The PDK used here is IHP SG13G2 with a modified .lib file: the timing, capacitance and power values were changed, while the .lef, .gds and wire RC files are unchanged. All results below are for the modified .lib, and differ from what the original PDK gives.

`src/rtl/fetch_pc_unit.sv`:
```
// Fetch/next-PC stage: FETCH over req/ack, one EXEC cycle per instruction, min 2 cycles/instr.
// Backpressure: stall holds EXEC; a missing imem_ack for ACK_TIMEOUT cycles halts the stage with fetch_err.
module fetch_pc_unit #(
  parameter logic [31:0] RESET_PC    = 32'h0000_0000,
  parameter int          ACK_TIMEOUT = 16
) (
  input  logic        clk,
  input  logic        rst_n,
  output logic [31:0] imem_addr,
  output logic        imem_req,
  input  logic        imem_ack,
  input  logic [31:0] imem_rdata,
  output logic [31:0] instr,
  output logic        instr_valid,
  output logic [31:0] pc,
  input  logic [2:0]  BranchOp,
  input  logic        Jump,
  input  logic        alu_zero,
  input  logic        alu_neg,
  input  logic        stall,
  output logic        fetch_err
);

  localparam int CW = (ACK_TIMEOUT > 1) ? $clog2(ACK_TIMEOUT) : 1;
  localparam logic [CW-1:0] TMO_LAST = CW'(ACK_TIMEOUT - 1);

  typedef enum logic [1:0] {IDLE, FETCH, EXEC, HALT} state_t;

  state_t        state_q, state_d;
  logic [CW-1:0] cnt_q, cnt_d;
  logic          capture, advance, timeout;
  logic          taken;
  logic [31:0]   pc4, br_off, next_pc;

  always_ff @(posedge clk or negedge rst_n) begin
    if (!rst_n) begin
      state_q   <= IDLE;
      cnt_q     <= '0;
      pc        <= RESET_PC;
      instr     <= '0;
      fetch_err <= 1'b0;
    end else begin
      state_q <= state_d;
      cnt_q   <= cnt_d;
      if (capture) instr     <= imem_rdata;
      if (advance) pc        <= next_pc;
      if (timeout) fetch_err <= 1'b1;
    end
  end

  always_comb begin
    state_d = state_q;
    cnt_d   = cnt_q;
    capture = 1'b0;
    advance = 1'b0;
    timeout = 1'b0;
    case (state_q)
      IDLE: state_d = FETCH;
      FETCH: begin
        // An ack arriving on the final allowed cycle still wins over the timeout.
        if (imem_ack) begin
          capture = 1'b1;
          cnt_d   = '0;
          state_d = EXEC;
        end else if (cnt_q == TMO_LAST) begin
          timeout = 1'b1;
          state_d = HALT;
        end else begin
          cnt_d = cnt_q + 1'b1;
        end
      end
      EXEC: begin
        if (!stall) begin
          advance = 1'b1;
          state_d = FETCH;
        end
      end
      default: state_d = HALT;
    endcase
  end

  always_comb begin
    taken = 1'b0;
    case (BranchOp)
      3'b001:  taken = alu_zero;
      3'b010:  taken = !alu_neg;
      3'b011:  taken = !alu_neg && !alu_zero;
      3'b100:  taken = alu_neg || alu_zero;
      3'b101:  taken = !alu_zero;
      default: taken = 1'b0;
    endcase
  end

  assign pc4    = pc + 32'd4;
  assign br_off = {{14{instr[15]}}, instr[15:0], 2'b00};

  always_comb begin
    next_pc = pc4;
    if (Jump)       next_pc = {pc4[31:28], instr[25:0], 2'b00};
    else if (taken) next_pc = pc4 + br_off;
  end

  assign imem_addr   = pc;
  assign imem_req    = (state_q == FETCH);
  assign instr_valid = (state_q == EXEC);

endmodule

```
`config.mk`:
```
export PLATFORM = ihp-sg13g2
export DESIGN_NAME = fetch_pc_unit
export DESIGN_NICKNAME = d
export VERILOG_FILES = /design/src/rtl/fetch_pc_unit.sv
export SDC_FILE = /design/constraint.sdc
export NUM_CORES = 1
export LEC_CHECK = 0
export BUFFER_PORTS_ARGS = -buffer_cell sg13g2_buf_4
export CAP_MARGIN = 25
export CORE_MARGIN = 24
export CORE_UTILIZATION = 35
export CTS_CLUSTER_DIAMETER = 100
export DETAILED_ROUTE_END_ITERATION = 8
export LIB_FILES = /design/modified/sg13g2_stdcell_typ_1p20V_25C.lib
export PLACE_DENSITY = 0.5
export REMOVE_ABC_BUFFERS = 1
export SLEW_MARGIN = 30
export SYNTH_ARGS = -nofsm -noshare
export SYNTH_HDL_FRONTEND = slang
export SYNTH_SLANG_ARGS = --single-unit
```
`constraint.sdc`:
```
create_clock -name clk -period 3.26 [get_ports clk]
set_clock_uncertainty 0.1 [all_clocks]
set_input_delay 0.326 -clock clk [delete_from_list [all_inputs] [get_ports clk]]
set_output_delay 0.326 -clock clk [all_outputs]
set_load 0.05 [all_outputs]
```
`ihp-sg13g2_excerpts/config.mk`:
```
# Excerpt of ihp-sg13g2/config.mk
# A value set with ?= is a default, which the design's own settings replace.
export DONT_USE_CELLS += \
sg13g2_lgcp_1 \
sg13g2_sighold \
sg13g2_slgcp_1 \
sg13g2_dfrbp_2
export IO_PLACER_V ?= Metal2
export IO_PLACER_H ?= Metal3
export MIN_ROUTING_LAYER    ?= Metal2
export MAX_ROUTING_LAYER    ?= Metal5
```
`ihp-sg13g2_excerpts/tech.lef`:
```
# Excerpt of ihp-sg13g2/lef/sg13g2_tech.lef
LAYER Metal1
  TYPE ROUTING ;
  DIRECTION HORIZONTAL ;
  PITCH 0.42 ;
  WIDTH 0.16 ;
END Metal1
LAYER Metal2
  TYPE ROUTING ;
  DIRECTION VERTICAL ;
  PITCH 0.48 ;
  WIDTH 0.20 ;
END Metal2
LAYER Metal3
  TYPE ROUTING ;
  DIRECTION HORIZONTAL ;
  PITCH 0.42 ;
  WIDTH 0.20 ;
END Metal3
LAYER Metal4
  TYPE ROUTING ;
  DIRECTION VERTICAL ;
  PITCH 0.48 ;
  WIDTH 0.20 ;
END Metal4
LAYER Metal5
  TYPE ROUTING ;
  DIRECTION HORIZONTAL ;
  PITCH 0.42 ;
  WIDTH 0.20 ;
END Metal5
# Excerpt of ihp-sg13g2/lef/sg13g2_stdcell.lef
SITE CoreSite
  CLASS CORE ;
  SIZE 0.48 BY 3.78 ;
END CoreSite
```
`ihp-sg13g2_excerpts/setRC.tcl`:
```
# Excerpt of ihp-sg13g2/setRC.tcl
# kohm/um and pF/um, for estimates until the routed wires are extracted.
set_layer_rc -layer Metal2 -resistance 2.53519E-03 -capacitance 1.69121E-04
set_layer_rc -layer Metal3 -resistance 1.54329E-03 -capacitance 1.82832E-04
set_layer_rc -layer Metal4 -resistance 6.31424E-04 -capacitance 1.66454E-04
set_layer_rc -layer Metal5 -resistance 6.84051E-04 -capacitance 8.57431E-05
set_wire_rc -signal -resistance 2.07259E-03 -capacitance 1.73072E-04
set_wire_rc -clock -resistance 2.48603E-03 -capacitance 1.44812E-04
```
`ihp-sg13g2_excerpts/modified/cells.lib`:
```
/* modified .lib (not the original values) */
/* Excerpt of the modified library that the flow read. Cells: for some kinds of gate, the type with
   the most instances after synthesis of run 1. It also covers part of the worst setup path after
   synthesis of run 1. Some of that path's arcs have their delay table, with only the index points
   near the path's slews and loads. Where several tables fit an arc's edges, the slowest sets its
   delay; tables that set no delay on this path are left out. The other tables are samples, cut to
   their first index points. Everything else is left out. */
/* /design/modified/sg13g2_stdcell_typ_1p20V_25C.lib (modified) */
library (sg13g2_stdcell_typ_1p20V_25C) {
  delay_model : table_lookup;
  capacitive_load_unit (1,pf);
  leakage_power_unit : "1pW";
  time_unit : "1ns";
  voltage_unit : "1V";
  nom_voltage : 1.2;
  power_lut_template (POWER_7x7ds1) {
    variable_1 : input_transition_time;
    variable_2 : total_output_net_capacitance;
  }
  lu_table_template (TIMING_DELAY_7x7ds1) {
    variable_1 : input_net_transition;
    variable_2 : total_output_net_capacitance;
  }
  power_lut_template (passive_POWER_7x1ds1) {
    variable_1 : input_transition_time;
  }
  cell (sg13g2_a21oi_1) {
    area : 9.072;
    cell_leakage_power : 75.5548;
    pin (Y) {
      direction : "output";
      function : "!((A1*A2)+B1)";
      max_capacitance : 0.3;
    }
    pin (A1) {
      direction : "input";
      capacitance : 0.00310434;
      rise_capacitance : 0.0030755;
      fall_capacitance : 0.00313318;
    }
    pin (A2) {
      direction : "input";
      capacitance : 0.00314097;
      rise_capacitance : 0.00318869;
      fall_capacitance : 0.00309325;
    }
    pin (B1) {
      direction : "input";
      capacitance : 0.00296464;
      rise_capacitance : 0.00303726;
      fall_capacitance : 0.00289202;
    }
  }
  cell (sg13g2_a221oi_1) {
    area : 14.5152;
    pin (Y) {
      direction : "output";
      function : "!((A1*A2)+(B1*B2)+C1)";
      max_capacitance : 0.3;
      timing () {
        related_pin : "B1";
        timing_sense : negative_unate;
        timing_type : combinational;
        when : "(A1 * !A2 * B2 * !C1)";
        cell_rise (TIMING_DELAY_7x7ds1) {
          index_1 ("0.0966, 0.174");
          index_2 ("0.001, 0.0234");
          values ( \
            "0.109895, 0.293355", \
            "0.127427, 0.316725" \
          );
        }
      }
    }
    pin (A1) {
      direction : "input";
      capacitance : 0.00305555;
      rise_capacitance : 0.00302949;
      fall_capacitance : 0.00308161;
    }
    pin (A2) {
      direction : "input";
      capacitance : 0.00309254;
      rise_capacitance : 0.00314228;
      fall_capacitance : 0.00304282;
    }
    pin (B1) {
      direction : "input";
      capacitance : 0.00301227;
      rise_capacitance : 0.0030037;
      fall_capacitance : 0.00302084;
    }
    pin (B2) {
      direction : "input";
      capacitance : 0.00311121;
      rise_capacitance : 0.00317781;
      fall_capacitance : 0.00304462;
    }
    pin (C1) {
      direction : "input";
      capacitance : 0.00294158;
      rise_capacitance : 0.00302137;
      fall_capacitance : 0.00286178;
    }
  }
  cell (sg13g2_and2_1) {
    area : 9.072;
    cell_leakage_power : 122.473;
    pin (X) {
      direction : "output";
      function : "(A*B)";
      max_capacitance : 0.3;
    }
    pin (A) {
      direction : "input";
      capacitance : 0.0033816;
      rise_capacitance : 0.00338401;
      fall_capacitance : 0.00337918;
    }
    pin (B) {
      direction : "input";
      capacitance : 0.00337304;
      rise_capacitance : 0.00344403;
      fall_capacitance : 0.00330204;
    }
  }
  cell (sg13g2_and2_2) {
    area : 10.8864;
    pin (X) {
      direction : "output";
      function : "(A*B)";
      max_capacitance : 0.6;
      timing () {
        related_pin : "A";
        timing_sense : positive_unate;
        timing_type : combinational;
        cell_fall (TIMING_DELAY_7x7ds1) {
          index_1 ("0.0186, 0.0966");
          index_2 ("0.001, 0.0468, 0.078");
          values ( \
            "0.0697202, 0.133796, 0.169138", \
            "0.107872, 0.173003, 0.208541" \
          );
        }
      }
    }
    pin (A) {
      direction : "input";
      capacitance : 0.00337639;
      rise_capacitance : 0.00338171;
      fall_capacitance : 0.00337106;
    }
    pin (B) {
      direction : "input";
      capacitance : 0.00339578;
      rise_capacitance : 0.00347318;
      fall_capacitance : 0.00331839;
    }
  }
  cell (sg13g2_buf_1) {
    area : 7.2576;
    cell_leakage_power : 131.277;
    pin (X) {
      direction : "output";
      function : "A";
      max_capacitance : 0.3;
    }
    pin (A) {
      direction : "input";
      capacitance : 0.00255763;
      rise_capacitance : 0.00259078;
      fall_capacitance : 0.00252448;
    }
  }
  cell (sg13g2_buf_4) {
    area : 14.5152;
    pin (X) {
      direction : "output";
      function : "A";
      max_capacitance : 1.2;
      timing () {
        related_pin : "A";
        timing_sense : positive_unate;
        timing_type : combinational;
        cell_fall (TIMING_DELAY_7x7ds1) {
          index_1 ("0.0186, 0.0966, 0.174");
          index_2 ("0.001, 0.0936");
          values ( \
            "0.0480823, 0.0975174", \
            "0.0768807, 0.127092", \
            "0.0958843, 0.147702" \
          );
        }
      }
    }
    pin (A) {
      direction : "input";
      capacitance : 0.00418343;
      rise_capacitance : 0.0043609;
      fall_capacitance : 0.00400597;
    }
  }
  cell (sg13g2_dfrbpq_1) {
    area : 48.9888;
    cell_leakage_power : 484.99;
    pin (Q) {
      direction : "output";
      function : "IQ";
      max_capacitance : 0.3;
      timing () {
        related_pin : "CLK";
        timing_sense : non_unate;
        timing_type : rising_edge;
        cell_rise (TIMING_DELAY_7x7ds1) {
          index_1 ("0.0186, 0.0966");
          index_2 ("0.0648, 0.108, 0.18");
          values ( \
            "0.232352, 0.314836, 0.452268", \
            "0.258506, 0.341044, 0.478564" \
          );
        }
      }
    }
    pin (CLK) {
      direction : "input";
      capacitance : 0.00351749;
      rise_capacitance : 0.00377107;
      fall_capacitance : 0.00322165;
      internal_power () {
        rise_power (passive_POWER_7x1ds1) {
          index_1 ("0.0186, 0.0966, 0.174");
          values ( \
            "0.0108259, 0.0104473, 0.0104732" \
          );
        }
      }
    }
    pin (D) {
      direction : "input";
      capacitance : 0.00180292;
      rise_capacitance : 0.0017901;
      fall_capacitance : 0.00181574;
    }
    pin (RESET_B) {
      direction : "input";
      capacitance : 0.00646006;
      rise_capacitance : 0.00647267;
      fall_capacitance : 0.00644954;
    }
    ff (IQ,IQN) {
      clear : "RESET_B'";
      clocked_on : "CLK";
      next_state : "D";
    }
  }
  cell (sg13g2_inv_1) {
    area : 5.4432;
    cell_leakage_power : 54.8128;
    pin (Y) {
      direction : "output";
      function : "!(A)";
      max_capacitance : 0.3;
      timing () {
        related_pin : "A";
        timing_sense : negative_unate;
        timing_type : combinational;
        cell_rise (TIMING_DELAY_7x7ds1) {
          index_1 ("0.0186, 0.0966");
          index_2 ("0.001, 0.0234, 0.039");
          values ( \
            "0.0111049, 0.0458443, 0.069194", \
            "0.02151, 0.0687847, 0.0930647" \
          );
        }
      }
    }
    pin (A) {
      direction : "input";
      capacitance : 0.0030395;
      rise_capacitance : 0.00309435;
      fall_capacitance : 0.00298465;
    }
  }
  cell (sg13g2_mux2_1) {
    area : 18.144;
    cell_leakage_power : 206.925;
    pin (X) {
      direction : "output";
      function : "(!S*A0)+(S*A1)";
      max_capacitance : 0.3;
      timing () {
        related_pin : "A1";
        timing_sense : positive_unate;
        timing_type : combinational;
        cell_fall (TIMING_DELAY_7x7ds1) {
          index_1 ("0.0186, 0.0966, 0.174");
          index_2 ("0.001, 0.0234");
          values ( \
            "0.0834144, 0.14772", \
            "0.110661, 0.175816", \
            "0.131321, 0.198304" \
          );
        }
      }
      internal_power () {
        related_pin : "S";
        rise_power (POWER_7x7ds1) {
          index_1 ("0.0186, 0.0966");
          index_2 ("0.001, 0.0234");
          values ( \
            "0.0138875, 0.0144698", \
            "0.0137477, 0.0143005" \
          );
        }
      }
    }
    pin (A0) {
      direction : "input";
      capacitance : 0.00397619;
      rise_capacitance : 0.0040369;
      fall_capacitance : 0.00391545;
    }
    pin (A1) {
      direction : "input";
      capacitance : 0.00412499;
      rise_capacitance : 0.00418547;
      fall_capacitance : 0.00406452;
    }
    pin (S) {
      direction : "input";
      capacitance : 0.00722194;
      rise_capacitance : 0.00728812;
      fall_capacitance : 0.00715576;
    }
  }
  cell (sg13g2_nand2_1) {
    area : 7.2576;
    cell_leakage_power : 97.4947;
    pin (Y) {
      direction : "output";
      function : "!(A*B)";
      max_capacitance : 0.3;
    }
    pin (A) {
      direction : "input";
      capacitance : 0.00320338;
      rise_capacitance : 0.00324968;
      fall_capacitance : 0.00315708;
    }
    pin (B) {
      direction : "input";
      capacitance : 0.00330571;
      rise_capacitance : 0.00343659;
      fall_capacitance : 0.00317482;
    }
  }
  cell (sg13g2_nand4_1) {
    area : 10.8864;
    pin (Y) {
      direction : "output";
      function : "!(A*B*C*D)";
      max_capacitance : 0.3;
      timing () {
        related_pin : "C";
        timing_sense : negative_unate;
        timing_type : combinational;
        cell_fall (TIMING_DELAY_7x7ds1) {
          index_1 ("0.0186, 0.0966");
          index_2 ("0.001, 0.0234");
          values ( \
            "0.0546409, 0.177409", \
            "0.0723396, 0.1981" \
          );
        }
      }
    }
    pin (A) {
      direction : "input";
      capacitance : 0.00318684;
      rise_capacitance : 0.00322174;
      fall_capacitance : 0.00315193;
    }
    pin (B) {
      direction : "input";
      capacitance : 0.00334148;
      rise_capacitance : 0.00344875;
      fall_capacitance : 0.0032342;
    }
    pin (C) {
      direction : "input";
      capacitance : 0.00336227;
      rise_capacitance : 0.00348365;
      fall_capacitance : 0.00324089;
    }
    pin (D) {
      direction : "input";
      capacitance : 0.00332927;
      rise_capacitance : 0.00346461;
      fall_capacitance : 0.00319394;
    }
  }
  cell (sg13g2_nor2_1) {
    area : 7.2576;
    cell_leakage_power : 92.0451;
    pin (Y) {
      direction : "output";
      function : "!(A+B)";
      max_capacitance : 0.3;
    }
    pin (A) {
      direction : "input";
      capacitance : 0.00352719;
      rise_capacitance : 0.00349413;
      fall_capacitance : 0.00356025;
    }
    pin (B) {
      direction : "input";
      capacitance : 0.00338611;
      rise_capacitance : 0.00347161;
      fall_capacitance : 0.00330059;
    }
  }
  cell (sg13g2_nor4_2) {
    area : 21.7728;
    pin (Y) {
      direction : "output";
      function : "!(A+B+C+D)";
      max_capacitance : 0.6;
      timing () {
        related_pin : "C";
        timing_sense : negative_unate;
        timing_type : combinational;
        cell_fall (TIMING_DELAY_7x7ds1) {
          index_1 ("0.174, 0.3294, 0.6408");
          index_2 ("0.001, 0.0468");
          values ( \
            "0.0667311, 0.150638", \
            "0.0862529, 0.201109", \
            "0.111153, 0.274377" \
          );
        }
      }
    }
    pin (A) {
      direction : "input";
      capacitance : 0.0066803;
      rise_capacitance : 0.00660313;
      fall_capacitance : 0.00675746;
    }
    pin (B) {
      direction : "input";
      capacitance : 0.00663191;
      rise_capacitance : 0.00661178;
      fall_capacitance : 0.00665202;
    }
    pin (C) {
      direction : "input";
      capacitance : 0.00657959;
      rise_capacitance : 0.00661217;
      fall_capacitance : 0.00654701;
    }
    pin (D) {
      direction : "input";
      capacitance : 0.00641941;
      rise_capacitance : 0.00663367;
      fall_capacitance : 0.00620514;
    }
  }
  cell (sg13g2_o21ai_1) {
    area : 9.072;
    cell_leakage_power : 98.7792;
    pin (Y) {
      direction : "output";
      function : "!((A1+A2)*B1)";
      max_capacitance : 0.3;
      timing () {
        related_pin : "A1";
        timing_sense : negative_unate;
        timing_type : combinational;
        cell_fall (TIMING_DELAY_7x7ds1) {
          index_1 ("0.0966, 0.174");
          index_2 ("0.001, 0.0234");
          values ( \
            "0.0563734, 0.135947", \
            "0.0692122, 0.158849" \
          );
        }
      }
      internal_power () {
        related_pin : "B1";
        rise_power (POWER_7x7ds1) {
          index_1 ("0.0186, 0.0966, 0.174");
          index_2 ("0.001, 0.0234");
          values ( \
            "0.00179519, 0.00233957", \
            "0.00163261, 0.00208938", \
            "0.00178979, 0.00193604" \
          );
        }
      }
    }
    pin (A1) {
      direction : "input";
      capacitance : 0.00384357;
      rise_capacitance : 0.00394917;
      fall_capacitance : 0.00373797;
    }
    pin (A2) {
      direction : "input";
      capacitance : 0.00380828;
      rise_capacitance : 0.0040214;
      fall_capacitance : 0.00359517;
    }
    pin (B1) {
      direction : "input";
      capacitance : 0.00365898;
      rise_capacitance : 0.00376157;
      fall_capacitance : 0.00355639;
    }
  }
  cell (sg13g2_or2_1) {
    area : 9.072;
    cell_leakage_power : 122.938;
    pin (X) {
      direction : "output";
      function : "(A+B)";
      max_capacitance : 0.3;
      timing () {
        related_pin : "A";
        timing_sense : positive_unate;
        timing_type : combinational;
        cell_rise (TIMING_DELAY_7x7ds1) {
          index_1 ("0.0186, 0.0966");
          index_2 ("0.001, 0.0234");
          values ( \
            "0.0400204, 0.0868621", \
            "0.0664066, 0.11362" \
          );
        }
      }
    }
    pin (A) {
      direction : "input";
      capacitance : 0.00286375;
      rise_capacitance : 0.00285279;
      fall_capacitance : 0.0028747;
    }
    pin (B) {
      direction : "input";
      capacitance : 0.00266466;
      rise_capacitance : 0.00272479;
      fall_capacitance : 0.00260451;
    }
  }
  cell (sg13g2_tielo) {
    area : 7.2576;
    cell_leakage_power : 43.386;
    pin (L_LO) {
      direction : "output";
      function : "0";
    }
  }
  cell (sg13g2_xnor2_1) {
    area : 14.5152;
    cell_leakage_power : 146.075;
    pin (Y) {
      direction : "output";
      function : "!(A^B)";
      max_capacitance : 0.3;
    }
    pin (A) {
      direction : "input";
      capacitance : 0.00736454;
      rise_capacitance : 0.00740802;
      fall_capacitance : 0.00732107;
    }
    pin (B) {
      direction : "input";
      capacitance : 0.00666569;
      rise_capacitance : 0.00669359;
      fall_capacitance : 0.00663778;
    }
  }
  cell (sg13g2_xor2_1) {
    area : 14.5152;
    pin (X) {
      direction : "output";
      function : "(A^B)";
      max_capacitance : 0.3;
      timing () {
        related_pin : "B";
        timing_sense : positive_unate;
        timing_type : combinational;
        when : "!A";
        cell_fall (TIMING_DELAY_7x7ds1) {
          index_1 ("0.0186, 0.0966, 0.174, 0.3294");
          index_2 ("0.001, 0.0234, 0.039");
          values ( \
            "0.075297, 0.131945, 0.164672", \
            "0.104326, 0.162317, 0.195324", \
            "0.124093, 0.183543, 0.216946", \
            "0.152117, 0.214469, 0.247935" \
          );
        }
      }
      timing () {
        related_pin : "B";
        timing_sense : non_unate;
        timing_type : combinational;
        cell_fall (TIMING_DELAY_7x7ds1) {
          index_1 ("0.0186, 0.0966, 0.174, 0.3294");
          index_2 ("0.001, 0.0234");
          values ( \
            "0.0363108, 0.12476", \
            "0.0636237, 0.163801", \
            "0.0806711, 0.198289", \
            "0.104218, 0.252702" \
          );
        }
      }
    }
    pin (A) {
      direction : "input";
      capacitance : 0.0075263;
      rise_capacitance : 0.00761588;
      fall_capacitance : 0.00743671;
    }
    pin (B) {
      direction : "input";
      capacitance : 0.00672765;
      rise_capacitance : 0.00683397;
      fall_capacitance : 0.00662133;
    }
  }
}
```
# results with the modified .lib
Word-level counts from Yosys, hierarchy flattened
Index checks and enable logic that the tools add are counted.

operators by class
  add/sub/neg operators = 3
  eq/ne operators = 11
  mux-type cells = 16
  reductions and logical operators = 7

operators by type and width
  operator                                                count
  two-way mux 32 bit                                      2
  adder 32 x 3 -> 32 bit (second input constant)          1
  adder 32 bit                                            1
  two-way mux 4 bit                                       2
  two-way mux 1 bit                                       7
  equality test 3 x 2 -> 1 bit (second input constant)    2
  equality test 3 bit (second input constant)             2
  two-way mux 2 bit                                       3
  case mux 2 bit (3 select lines)                         1
  case mux 1 bit (5 select lines)                         1
  adder 4 x 1 -> 4 bit (second input constant)            1
  equality test 4 bit (second input constant)             1
  inequality test 2 bit (second input constant)           2
  AND reduction 2 bit                                     2
  equality test 3 x 1 -> 1 bit (second input constant)    1
  inequality test 3 x 1 -> 1 bit (second input constant)  1
  equality test 2 x 1 -> 1 bit (second input constant)    1
  equality test 2 bit (second input constant)             1
  logical NOT 1 bit                                       2
  logical NOT 2 bit                                       1
  logical AND 1 bit                                       1
  logical OR 1 bit                                        1

word-level totals
  register bits after elaboration = 71
  input port bits = 42
  output and inout bits = 99
  word-level logic and storage cells = 42

Logic depth before layout (Yosys ltp)
Gate-level depths: netlist of run 1.

  depth in word-level cells = 5
  gate-level depth with buffers = 15
  depth with buffers taken out = 11

Worst setup path after synthesis of run 1
No wires, ideal clock.

  kind = register -> register
  start = register pc[4] (netlist: imem_addr[4])
  end = register pc[31] (netlist: imem_addr[31])
  setup time = 0.088 ns
  data arrival time = 1.851 ns
  required time = 3.072 ns
  setup slack = 1.221 ns
  cell stages (with the launch flop) = 15
  path buffers = 3
  period minus slack after synthesis = 2.039 ns
  cells stage by stage = dfrbpq_1 -> buf_16 -> nand4_1 -> buf_4 -> nor4_2 -> xor2_1 -> a221oi_1 -> o21ai_1 -> and2_2 -> a21o_2 -> buf_8 -> a221oi_1 -> nor4_2 -> mux2_1 -> xor2_1

on the way
  cells in the longest elaborated chain, start to end = 4

RTL lines
  what                      RTL line  source
  start, declared           15        output logic [31:0] pc,
  start signal, assigned    46        if (advance) pc <= next_pc;
  adder 32 x 3 -> 32 bit *  94        assign pc4 = pc + 32'd4;
  adder 32 bit              100       else if (taken) next_pc = pc4 + br_off;
  two-way mux 32 bit        100
  two-way mux 32 bit *      99        if (Jump) next_pc = {pc4[31:28], instr[25:0], 2'b00};

Every way passes the cells marked *; elsewhere a longest branch is shown, timed or not.
A chain may end at the register's enable or synchronous reset.

Final worst setup path of run 1
  start = register pc[8] (netlist: imem_addr[8])
  end = register pc[31] (netlist: imem_addr[31])

The elaborated chain is that of the path after synthesis.

Use of the excerpt's cells after synthesis of run 1
cells by type
  cell                           count  area (um2)
  buf_1                          88     638.7
  o21ai_1                        74     671.3
  dfrbpq_1                       69     3380.2
  nor2_1                         67     486.3
  nand2_1                        66     479.0
  mux2_1                         58     1052.4
  a21oi_1                        45     408.2
  inv_1                          32     174.2
  xnor2_1                        23     333.8
  and2_1                         23     208.7
  a221oi_1                       22     319.3
  nand4_1                        21     228.6
  or2_1                          14     127.0
  xor2_1                         10     145.2
  buf_4                          8      116.1
  nor4_2                         4      87.1
  and2_2                         1      10.9
  tielo                          1      7.3
  types not in the excerpt (21)  217    2426.5
  all cells                      843    11300.7

Worst setup path after synthesis of run 1, arc by arc
No wires, ideal clock.

launch
  kind = register -> register
  launch clock arrival = 0.0000 ns

arcs
  cell      timing arc  edges         slew at the input (ns)  fanout  load capacitance (pF)  arc delay (ns)
  dfrbpq_1  CLK -> Q    rise -> rise  0.0000                  3       0.0722                 0.2402
  buf_16    A -> X      rise -> rise  0.2060                  10      0.0378                 0.1024
  nand4_1   C -> Y      rise -> fall  0.0248                  1       0.0040                 0.0726
  buf_4     A -> X      fall -> fall  0.0761                  5       0.0202                 0.0797
  nor4_2    C -> Y      fall -> rise  0.0247                  3       0.0208                 0.1954
  xor2_1    B -> X      rise -> fall  0.2149                  4       0.0122                 0.1500
  a221oi_1  B1 -> Y     fall -> rise  0.1127                  1       0.0040                 0.1379
  o21ai_1   A1 -> Y     rise -> fall  0.1078                  4       0.0128                 0.1009
  and2_2    A -> X      fall -> fall  0.0767                  2       0.0091                 0.1096
  a21o_2    A1 -> X     fall -> fall  0.0320                  1       0.0095                 0.1221
  buf_8     A -> X      fall -> fall  0.0365                  9       0.0298                 0.0630
  a221oi_1  B2 -> Y     fall -> rise  0.0210                  2       0.0133                 0.1959
  nor4_2    C -> Y      rise -> fall  0.2095                  2       0.0074                 0.0838
  mux2_1    A1 -> X     fall -> fall  0.0550                  1       0.0066                 0.1124
  xor2_1    B -> X      fall -> fall  0.0398                  1       0.0018                 0.0853

end of the path
  data arrival time = 1.8510 ns
  required time = 3.0721 ns
  setup slack = 1.2211 ns

# results with the modified .lib
==> results of run 1 <==
metrics by stage:
stage / total power [mW] / instances / util / cell area (µm²) / worst slack, ns
after floorplan: 3.605 / 737 / - / 10360 / 0.7804
after global placement: 4.782 / 960 / 0.4153 / 12960 / 0.9633
after detailed placement: 4.808 / 960 / 0.4153 / 12960 / 0.9374
after CTS: 6.642 / 988 / 0.4444 / 13870 / 0.9254
after global routing: 6.917 / 988 / 0.4444 / 13870 / 0.7196
final: 6.602 / 988 / 0.4444 / 13870 / 0.9003
area by class of cell:
class	instances	share of cell area
clock buffer	28	0.06553
sequential	69	0.2437
tie	4	0.002093
multi-input combinational	632	0.4883
inverter	32	0.01256
timing repair buffer	223	0.1878
per-layer routing:
| layer | track usage | vias to the layer above | wire length, µm | share of wire |
|---|---|---|---|---|
| Metal3 | 0.1274 | 191 | 13870 | 0.45 |
| Metal1 | - | 3306 | - | - |
| Metal4 | 0.001271 | 0 | 1184 | 0.039 |
| Metal5 | 0 | - | 0 | 0 |
| Metal2 | 0.1952 | 3029 | 15680 | 0.51 |
cell usage in the layout, fill, tap and decap left out, drive strengths merged:
master / n
nand4: 21
dfrbpq: 69
and4: 7
and2: 24
o21ai: 74
a221oi: 22
nor3: 42
nand3: 34
or4: 8
mux2: 59
buf: 251
inv: 32
or3: 8
and3: 6
or2: 14
a22oi: 32
nand2b: 18
xor2: 10
nand3b: 4
nor2: 67
a21o: 15
tielo: 4
a21oi: 48
mux4: 1
nor2b: 8
nor4: 21
nand2: 66
xnor2: 23
where the power goes:
part           switching (mW)  internal, mW  total [mW]
Sequential              0.230          1.47        1.70
Combinational            1.67          1.43        3.10
Clock                   0.379          1.42        1.80
Total                    2.28          4.32        6.60
cells by family after synthesis:
group / count (synthesis) / share of synthesized area
AOI/OAI and AO/OA: 191 / 0.1754
xor gates and xnor gates: 33 / 0.04239
buffers and inverters: 141 / 0.1010
DFF: 69 / 0.2991
muxes: 60 / 0.09826
other: 1 / 0.0006422
and+or+nand+nor: 348 / 0.2832
path summary, 6_finish.rpt:
path | startpoint | to | slack [ns]
min reg2reg | cnt_q[2] | cnt_q[2] | 0.1
max reg2reg | imem_addr[8] | imem_addr[31] | 0.90
min in group asynchronous | rst_n | imem_addr[30] | 0.16
max in group asynchronous | rst_n | imem_addr[5] | 2.25
max | imem_addr[8] | imem_addr[31] | 0.90
min | cnt_q[2] | cnt_q[2] | 0.1
worst max-delay path, stage by stage, from the launching register on:
cell      delay (ns)
dfrbpq_1        0.18
and4_1          0.28
buf_1           0.15
nand4_1         0.31
nor4_1          0.32
nand3_1         0.19
nand2b_1        0.06
nand3_1         0.11
or2_1           0.13
nor4_1          0.22
mux2_1          0.15
xor2_1          0.08
flip-flops by register name, indices dropped and copies added, names as in the netlist:
register,count
cnt_q,4
fetch_err,1
imem_addr,30
instr,32
state_q,2
==> flow_metrics.tcl, run 1 <==
set metrics [dict create \
    outcome "complete, but fails checks" \
    violations "max-fanout violations" \
    powerDensity_mw_per_mm2 475.9 \
    grt_max_degree 17 \
    drv_fanout 1 \
    synth_cell_types 39 \
    synth_area_leader_cell "dfrbpq_1" \
    routedWlPerCell_um 31.11 \
    detail-route-antenna-nets 0 \
    start_kind "flop" \
    hpwlAfterDp_um 25090 \
    drive_gt1_frac 0.1791 \
    yosys.cell_count.top_type "buf_1" \
    dr.pass1.iters 5 \
    slew_headroom 0.8334 \
    cts_tree "built" \
    worst_slew_pin_slew_ns 0.4178 \
    routed_wirelength_um 30730 \
    syn_area_per_cell_um2 13.41 \
    hold_depth 2 \
    ys_warn_count 1 \
    final_max_slew_viol_count 0 \
    fill_cells 1943 \
    cap_violations 0 \
    fp.dieW_um 227.7 \
    postCtsSetupBuffers 0 \
    cts_resized 0 \
    num_vias 6526 \
    gp_congestion 0.5374 \
    multi_input_area_mm2 0.006773 \
    rr_worst_depth 11 \
    drc 0 \
    io_buffers 136 \
    syn_inst 843 \
    synthFlopType "dfrbpq_1" \
    clock.fmax_mhz 423.8 \
    grt_usage 0.07918 \
    syn2layout_area_growth_pct 22.73 \
    hold_path.class "reg2reg" \
    clockBufferDepth 2 \
    pin_count 141 \
    holdBufCountCts 0 \
    viasPerCell 6.605 \
    crit_path_end_kind "flop" \
    gr-total-overflow 0 \
    ys_seq_area_frac 0.2991 \
    path_clk_slew_ns 0.02 \
    dieHeight_um 227.7 \
    antenna_cells 0 \
    crit_path_max_fanout 8 \
    cts_root_buf "buf_8" \
    htree_levels 4 \
    holdWs_ns 0.09947 \
    ys_top_cells_by_area "dfrbpq_1 30%, mux2_1 9.3%, o21ai_1 5.9%, buf_1 5.7%, nor2_1 4.3%" \
    rows 46 \
    nWellTaps 0 \
    grt_pass1_vias 6561 \
    clk_latency_ns 0.23 \
    p_leak_nw 934.8 \
    period_minus_slack_ns 2.360 \
    start_util 0.3621 \
    peakVddDrop_mv 11.27 \
    netlist_area_mm2 0.01130 \
    grt_pass1_wl_um 46770 \
    drt_iter0_markers 335 \
    synth_common_cells "88 x buf_1, 74 x o21ai_1, 69 x dfrbpq_1" \
    ys_ff_latch 69 \
    rsz0062_at_grt "no" \
    synth_top_area_frac 0.2991 \
    required_ns 3.31 \
    crit_type "reg2reg" \
    cts.sinks 69 \
    numCtsBuffers 17 \
    antenna_found_initial 0 \
    hold_viol 0 \
    post-route-period-util 0.7238 \
    core_mm2 0.03121 \
    setup-violations-final 0 \
    final_net_count 1021 \
    final.setup.tns_ns 0 \
    cp.arrival_ns 2.41 \
    regArea_mm2 0.003380 \
    die_area_mm2 0.05185 \
]
(Power assumes the default switching activity.)
==> run 2, diff against run 1 <==
Clock period 3.26 ns to 2.25 ns, I/O delays scaled along.
# results with the modified .lib
==> run 2 against run 1 <==
The flow still finishes with violations (max-fanout violations). Total power up 46%. Combinational power up 48%. Design area up 2.9%. Critical path type unchanged. Largest cell class unchanged. Largest power group unchanged. Highest routed layer is now Metal5.
==> flow_metrics.tcl, run 2 (synthesis results as in run 1) <==
set metrics [dict create \
    dieHeight_um 227.7 \
    p_sw_frac 0.3443 \
    grt_pass1_wl_um 48020 \
    path_delay_family "simple AND/OR/NAND/NOR gates" \
    antenna_found_initial 0 \
    clk_latency_ns 0.24 \
    rows 46 \
    setup_ws_ns 0.1724 \
    p_sw_mw 3.320 \
    largest_reg_flops 32 \
    pwr-share-clk 0.271 \
    start_kind "flop" \
    grt_usage 0.08118 \
    holdWs_ns 0.04005 \
    fill_cells 1944 \
    die_area_mm2 0.05185 \
    cp_cell_sequence "and4_2 -> and4_1 -> xnor2_1 -> a221oi_1 -> o21ai_1 -> nand2_1 -> nor4_2 -> nor3_1 -> a21oi_1 -> mux2_1 -> nor4_1" \
    numCtsBuffers 17 \
    cp.arrival_ns 2.12 \
    final_common_cell "buf_4" \
    drt_iter0_markers 350 \
    viasPerCell 6.515 \
    outcome "complete, but fails checks" \
    htree_levels 4 \
    crit_path_end_kind "flop" \
    powerDensity_mw_per_mm2 675.9 \
    syn2layout_area_growth_pct 26.23 \
    cap_violations 0 \
    pin_count 141 \
    clock.fmax_mhz 481.3 \
    num_vias 6678 \
    p_seq_frac 0.253 \
    multi_input_area_mm2 0.006777 \
    hpwlAfterDp_um 25220 \
    cts_root_buf "buf_8" \
    comb_power_share 0.475 \
    peakVddDrop_mv 13.65 \
    post-route-period-util 0.9234 \
    final_net_count 1058 \
    p_leak_nw 918.1 \
    dp.cells 981 \
    start_util 0.3621 \
    cts_tree "built" \
    violations "max-fanout violations" \
    cts.sinks 69 \
    drive_gt1_frac 0.1795 \
    startpoint "imem_addr[4]" \
    regArea_mm2 0.003380 \
    r2r-start "imem_addr[4]" \
    final_cells 1025 \
    grt_max_degree 17 \
    critPathBufInv 0 \
    p_int_mw 6.322 \
    pre_cts_slack_ns 0.1080 \
    hold_viol 0 \
    worst_slew_pin_slew_ns 0.5111 \
    hold_path.class "in2reg" \
    routedWlPerCell_um 30.40 \
    antenna_cells 0 \
    final_max_slew_viol_count 0 \
    gr-total-overflow 0 \
    fin_util 0.4570 \
    grt_pass1_vias 6868 \
    gp_congestion 0.5377 \
    wl_metal3_um 14250 \
    crit_type "reg2reg" \
    slew_headroom 0.7962 \
    hold_start "imem_rdata[13]" \
    crit_path_max_fanout 8 \
    slowest_delay_ns 0.28 \
    rsz0062_at_grt "no" \
    finalPower_mw 9.643 \
    clockBufferDepth 2 \
    path_clk_slew_ns 0.02 \
    routed_wirelength_um 31160 \
    layout_common_cells "148 x buf_4, 107 x buf_1, 74 x o21ai_1" \
    fp.dieW_um 227.7 \
    crit_slowest_cell "and4_2" \
    drc 0 \
    setup-violations-final 0 \
    dr_wl_metal4_um 929 \
    nWellTaps 0 \
    io_buffers 136 \
    dr.pass1.iters 4 \
    period_minus_slack_ns 2.078 \
    largest-register "instr" \
    required_ns 2.30 \
    drt-metal2-wl_um 15970 \
    core_mm2 0.03121 \
    detail-route-antenna-nets 0 \
    drv_fanout 1 \
]
-- run 2: repair_timing --
item / CTS / global route
resized for setup: 0 / 3
endpoints found under the hold margin: 11 / 0
setup endpoints to repair: 0 / 8
hold buffers: 12 / 0
setup buffers: 0 / 4
-- run 2: routing by layer --
metal   global-route usage  vias up  share of wire
Metal1                   -     3386              -
Metal2              0.1970     3112           0.51
Metal3              0.1334      176           0.46
Metal4           0.0008474        4          0.030
Metal5                   0        -        0.00039
-- run 2: cell type report --
| cell class | count | area share |
|---|---|---|
| multi-input combinational | 632 | 0.4750 |
| sequential | 69 | 0.2369 |
| timing repair buffer | 260 | 0.2101 |
| clock buffer | 28 | 0.06372 |
| inverter | 32 | 0.01221 |
| tie | 4 | 0.002035 |
-- run 2: final timing paths --
path,end,slack (ns),cells past startpoint
setup reg to reg,imem_addr[25],0.17,11
max in group asynchronous,instr[26],1.41,4
min in group asynchronous,cnt_q[3],0.23,2
setup / recovery,imem_addr[25],0.17,11
hold / removal,instr[13],0.04,2
hold reg to reg,cnt_q[2],0.10,2
-- run 2: power by group through the flow --
stage	registers [mW]	clock network, mW	logic, mW
floorplan	3.35	0	1.87
detailed placement	2.46	0	4.54
global placement	2.44	0	4.51
finish	2.44	2.62	4.58
CTS	2.45	2.65	4.58
global route	2.51	2.71	4.91
-- run 2: through the flow --
stage	setup TNS [ns]	area, µm²
6_report	0	14270
5_1_grt	0	14270
4_1_cts	0	14220
3_5_place_dp	0	13120
3_3_place_gp	0	13120
2_1_floorplan	-1.061	10360
-- run 2: worst register-to-register path, stage by stage (launching register included) --
cell      delay (ns)
dfrbpq_1        0.17
and4_2          0.28
and4_1          0.21
xnor2_1         0.15
a221oi_1        0.07
o21ai_1         0.17
nand2_1         0.09
nor4_2          0.19
nor3_1          0.10
a21oi_1         0.15
mux2_1          0.17
nor4_1          0.12
==> run 3, diff against run 2 <==
Settings changed: RECOVER_POWER set to 25.
# results with the modified .lib
==> run 3 against run 2 <==
The run still ends with max-fanout violations unresolved. Critical path type unchanged. Largest power group unchanged. Register-to-register slack is essentially flat. First-iteration DRC count is the same. Routed wire length is essentially flat. Critical path depth is the same. Largest cell class unchanged.
==> flow_metrics.tcl, run 3 (synthesis results as in run 1) <==
set metrics [dict create \
    outcome "complete, but fails checks" \
    violations "max-fanout violations" \
    largest-register "instr" \
    rows 46 \
    num_vias 6667 \
    fill_cells 1944 \
    nWellTaps 0 \
    finalPower_mw 9.644 \
    crit_type "reg2reg" \
    io_buffers 136 \
    hold_viol 0 \
    syn2layout_area_growth_pct 26.23 \
    drt_iter0_markers 350 \
    clockBufferDepth 2 \
    final_net_count 1058 \
    powerDensity_mw_per_mm2 676.0 \
    rsz0062_at_grt "no" \
    fin_util 0.4570 \
    slowest_delay_ns 0.28 \
    htree_levels 4 \
    pre_cts_slack_ns 0.1080 \
    start_kind "flop" \
    start_util 0.3621 \
    clk_latency_ns 0.24 \
    antenna_cells 0 \
    crit_slowest_cell "and4_2" \
    crit_path_end_kind "flop" \
    setup-violations-final 0 \
    path_clk_slew_ns 0.02 \
    cts_tree "built" \
    hpwlAfterDp_um 25220 \
    fp.dieW_um 227.7 \
    dieHeight_um 227.7 \
    cp.arrival_ns 2.12 \
    layout_common_cells "147 x buf_4, 107 x buf_1, 74 x o21ai_1" \
    cts_root_buf "buf_8" \
    cp_cell_sequence "and4_2 -> and4_1 -> xnor2_1 -> a221oi_1 -> o21ai_1 -> nand2_1 -> nor4_2 -> nor3_1 -> a21oi_1 -> mux2_1 -> nor4_1" \
    worst_slew_pin_slew_ns 0.5114 \
    core_mm2 0.03121 \
    post-route-period-util 0.9234 \
    slew_headroom 0.7960 \
    drv_fanout 1 \
    required_ns 2.30 \
    detail-route-antenna-nets 0 \
    antenna_found_initial 0 \
    numCtsBuffers 17 \
    hold_path.class "in2reg" \
    cap_violations 0 \
    setup_ws_ns 0.1724 \
    pin_count 141 \
    clock.fmax_mhz 481.3 \
    routed_wirelength_um 31170 \
    drc 0 \
    peakVddDrop_mv 13.65 \
    cts.sinks 69 \
    crit_path_max_fanout 8 \
    largest_reg_flops 32 \
    final_max_slew_viol_count 0 \
    grt_usage 0.08118 \
    gr-total-overflow 0 \
    routedWlPerCell_um 30.41 \
    gp_congestion 0.5377 \
    final_common_cell "buf_4" \
    grt_pass1_wl_um 48020 \
    dr.pass1.iters 4 \
    grt_pass1_vias 6868 \
    die_area_mm2 0.05185 \
    period_minus_slack_ns 2.078 \
    grt_max_degree 17 \
    drive_gt1_frac 0.1785 \
    p_leak_nw 918.0 \
    viasPerCell 6.504 \
]
==> run 3: cell count changes in the layout (fill, tap and decap cells not counted), sizes merged <==
cell         previous run  this run
buf                   276       275
dlygate4sd2             0         1
==> run 3: per-stage QoR <==
stage / instance area (µm²) / TNS [ns] / std cells / hold slack (ns)
3_3_place_gp: 13120 / 0 / 981 / 0.09478
2_1_floorplan: 10360 / -1.061 / 737 / 0.08273
4_1_cts: 14220 / 0 / 1021 / 0.003155
3_5_place_dp: 13120 / 0 / 981 / 0.09323
6_report: 14270 / 0 / 1025 / 0.03994
5_1_grt: 14270 / 0 / 1025 / 0.002993
==> run 3: repair_timing <==
item / in CTS / in global routing
hold buffers: 12 / 0
endpoints found under the hold margin: 11 / 0
gates resized for setup: 0 / 3
setup buffers: 0 / 4
endpoints found under the setup margin: 0 / 8
==> run 3: cell type report <==
class	count	area, µm²	area share
timing repair buffer	260	2997	0.2101
multi-input combinational	632	6777	0.4750
inverter	32	174.2	0.01221
clock buffer	28	909.0	0.06372
sequential	69	3380	0.2369
tie	4	29.03	0.002035
==> run 3: metal layers <==
layer | vias up | wire [µm] | global-route usage | part of all wire
Metal5 | - | 2 | 0 | 0.000064
Metal4 | 2 | 878 | 0.0008474 | 0.028
Metal3 | 167 | 14250 | 0.1334 | 0.46
Metal2 | 3114 | 16040 | 0.1970 | 0.51
Metal1 | 3384 | - | - | -
==> run 3: worst paths after layout <==
| kind | start | end | slack (ns) | depth (start not counted) |
|---|---|---|---|---|
| hold / removal | imem_rdata[13] | instr[13] | 0.04 | 2 |
| max in group asynchronous | rst_n | instr[26] | 1.32 | 4 |
| min in group asynchronous | rst_n | cnt_q[3] | 0.32 | 2 |
| hold reg to reg | cnt_q[2] | cnt_q[2] | 0.10 | 2 |
| setup reg to reg | imem_addr[4] | imem_addr[25] | 0.17 | 11 |
| setup / recovery | imem_addr[4] | imem_addr[25] | 0.17 | 11 |
==> run 3: critical path: cells and delay by family, from the launching register on <==
family / cells / cell delay [ns]
XOR/XNOR: 1 / 0.15
AND/OR/NAND/NOR: 6 / 0.99
multiplexers: 1 / 0.17
flip-flops: 1 / 0.17
AO/OA/AOI/OAI: 3 / 0.39
==> run 3: report_power, final <==
part,switching (mW),internal (mW),total [mW]
registers,0.319,2.12,2.44
logic,2.45,2.14,4.58
clock network,0.554,2.06,2.62
total,3.32,6.32,9.64
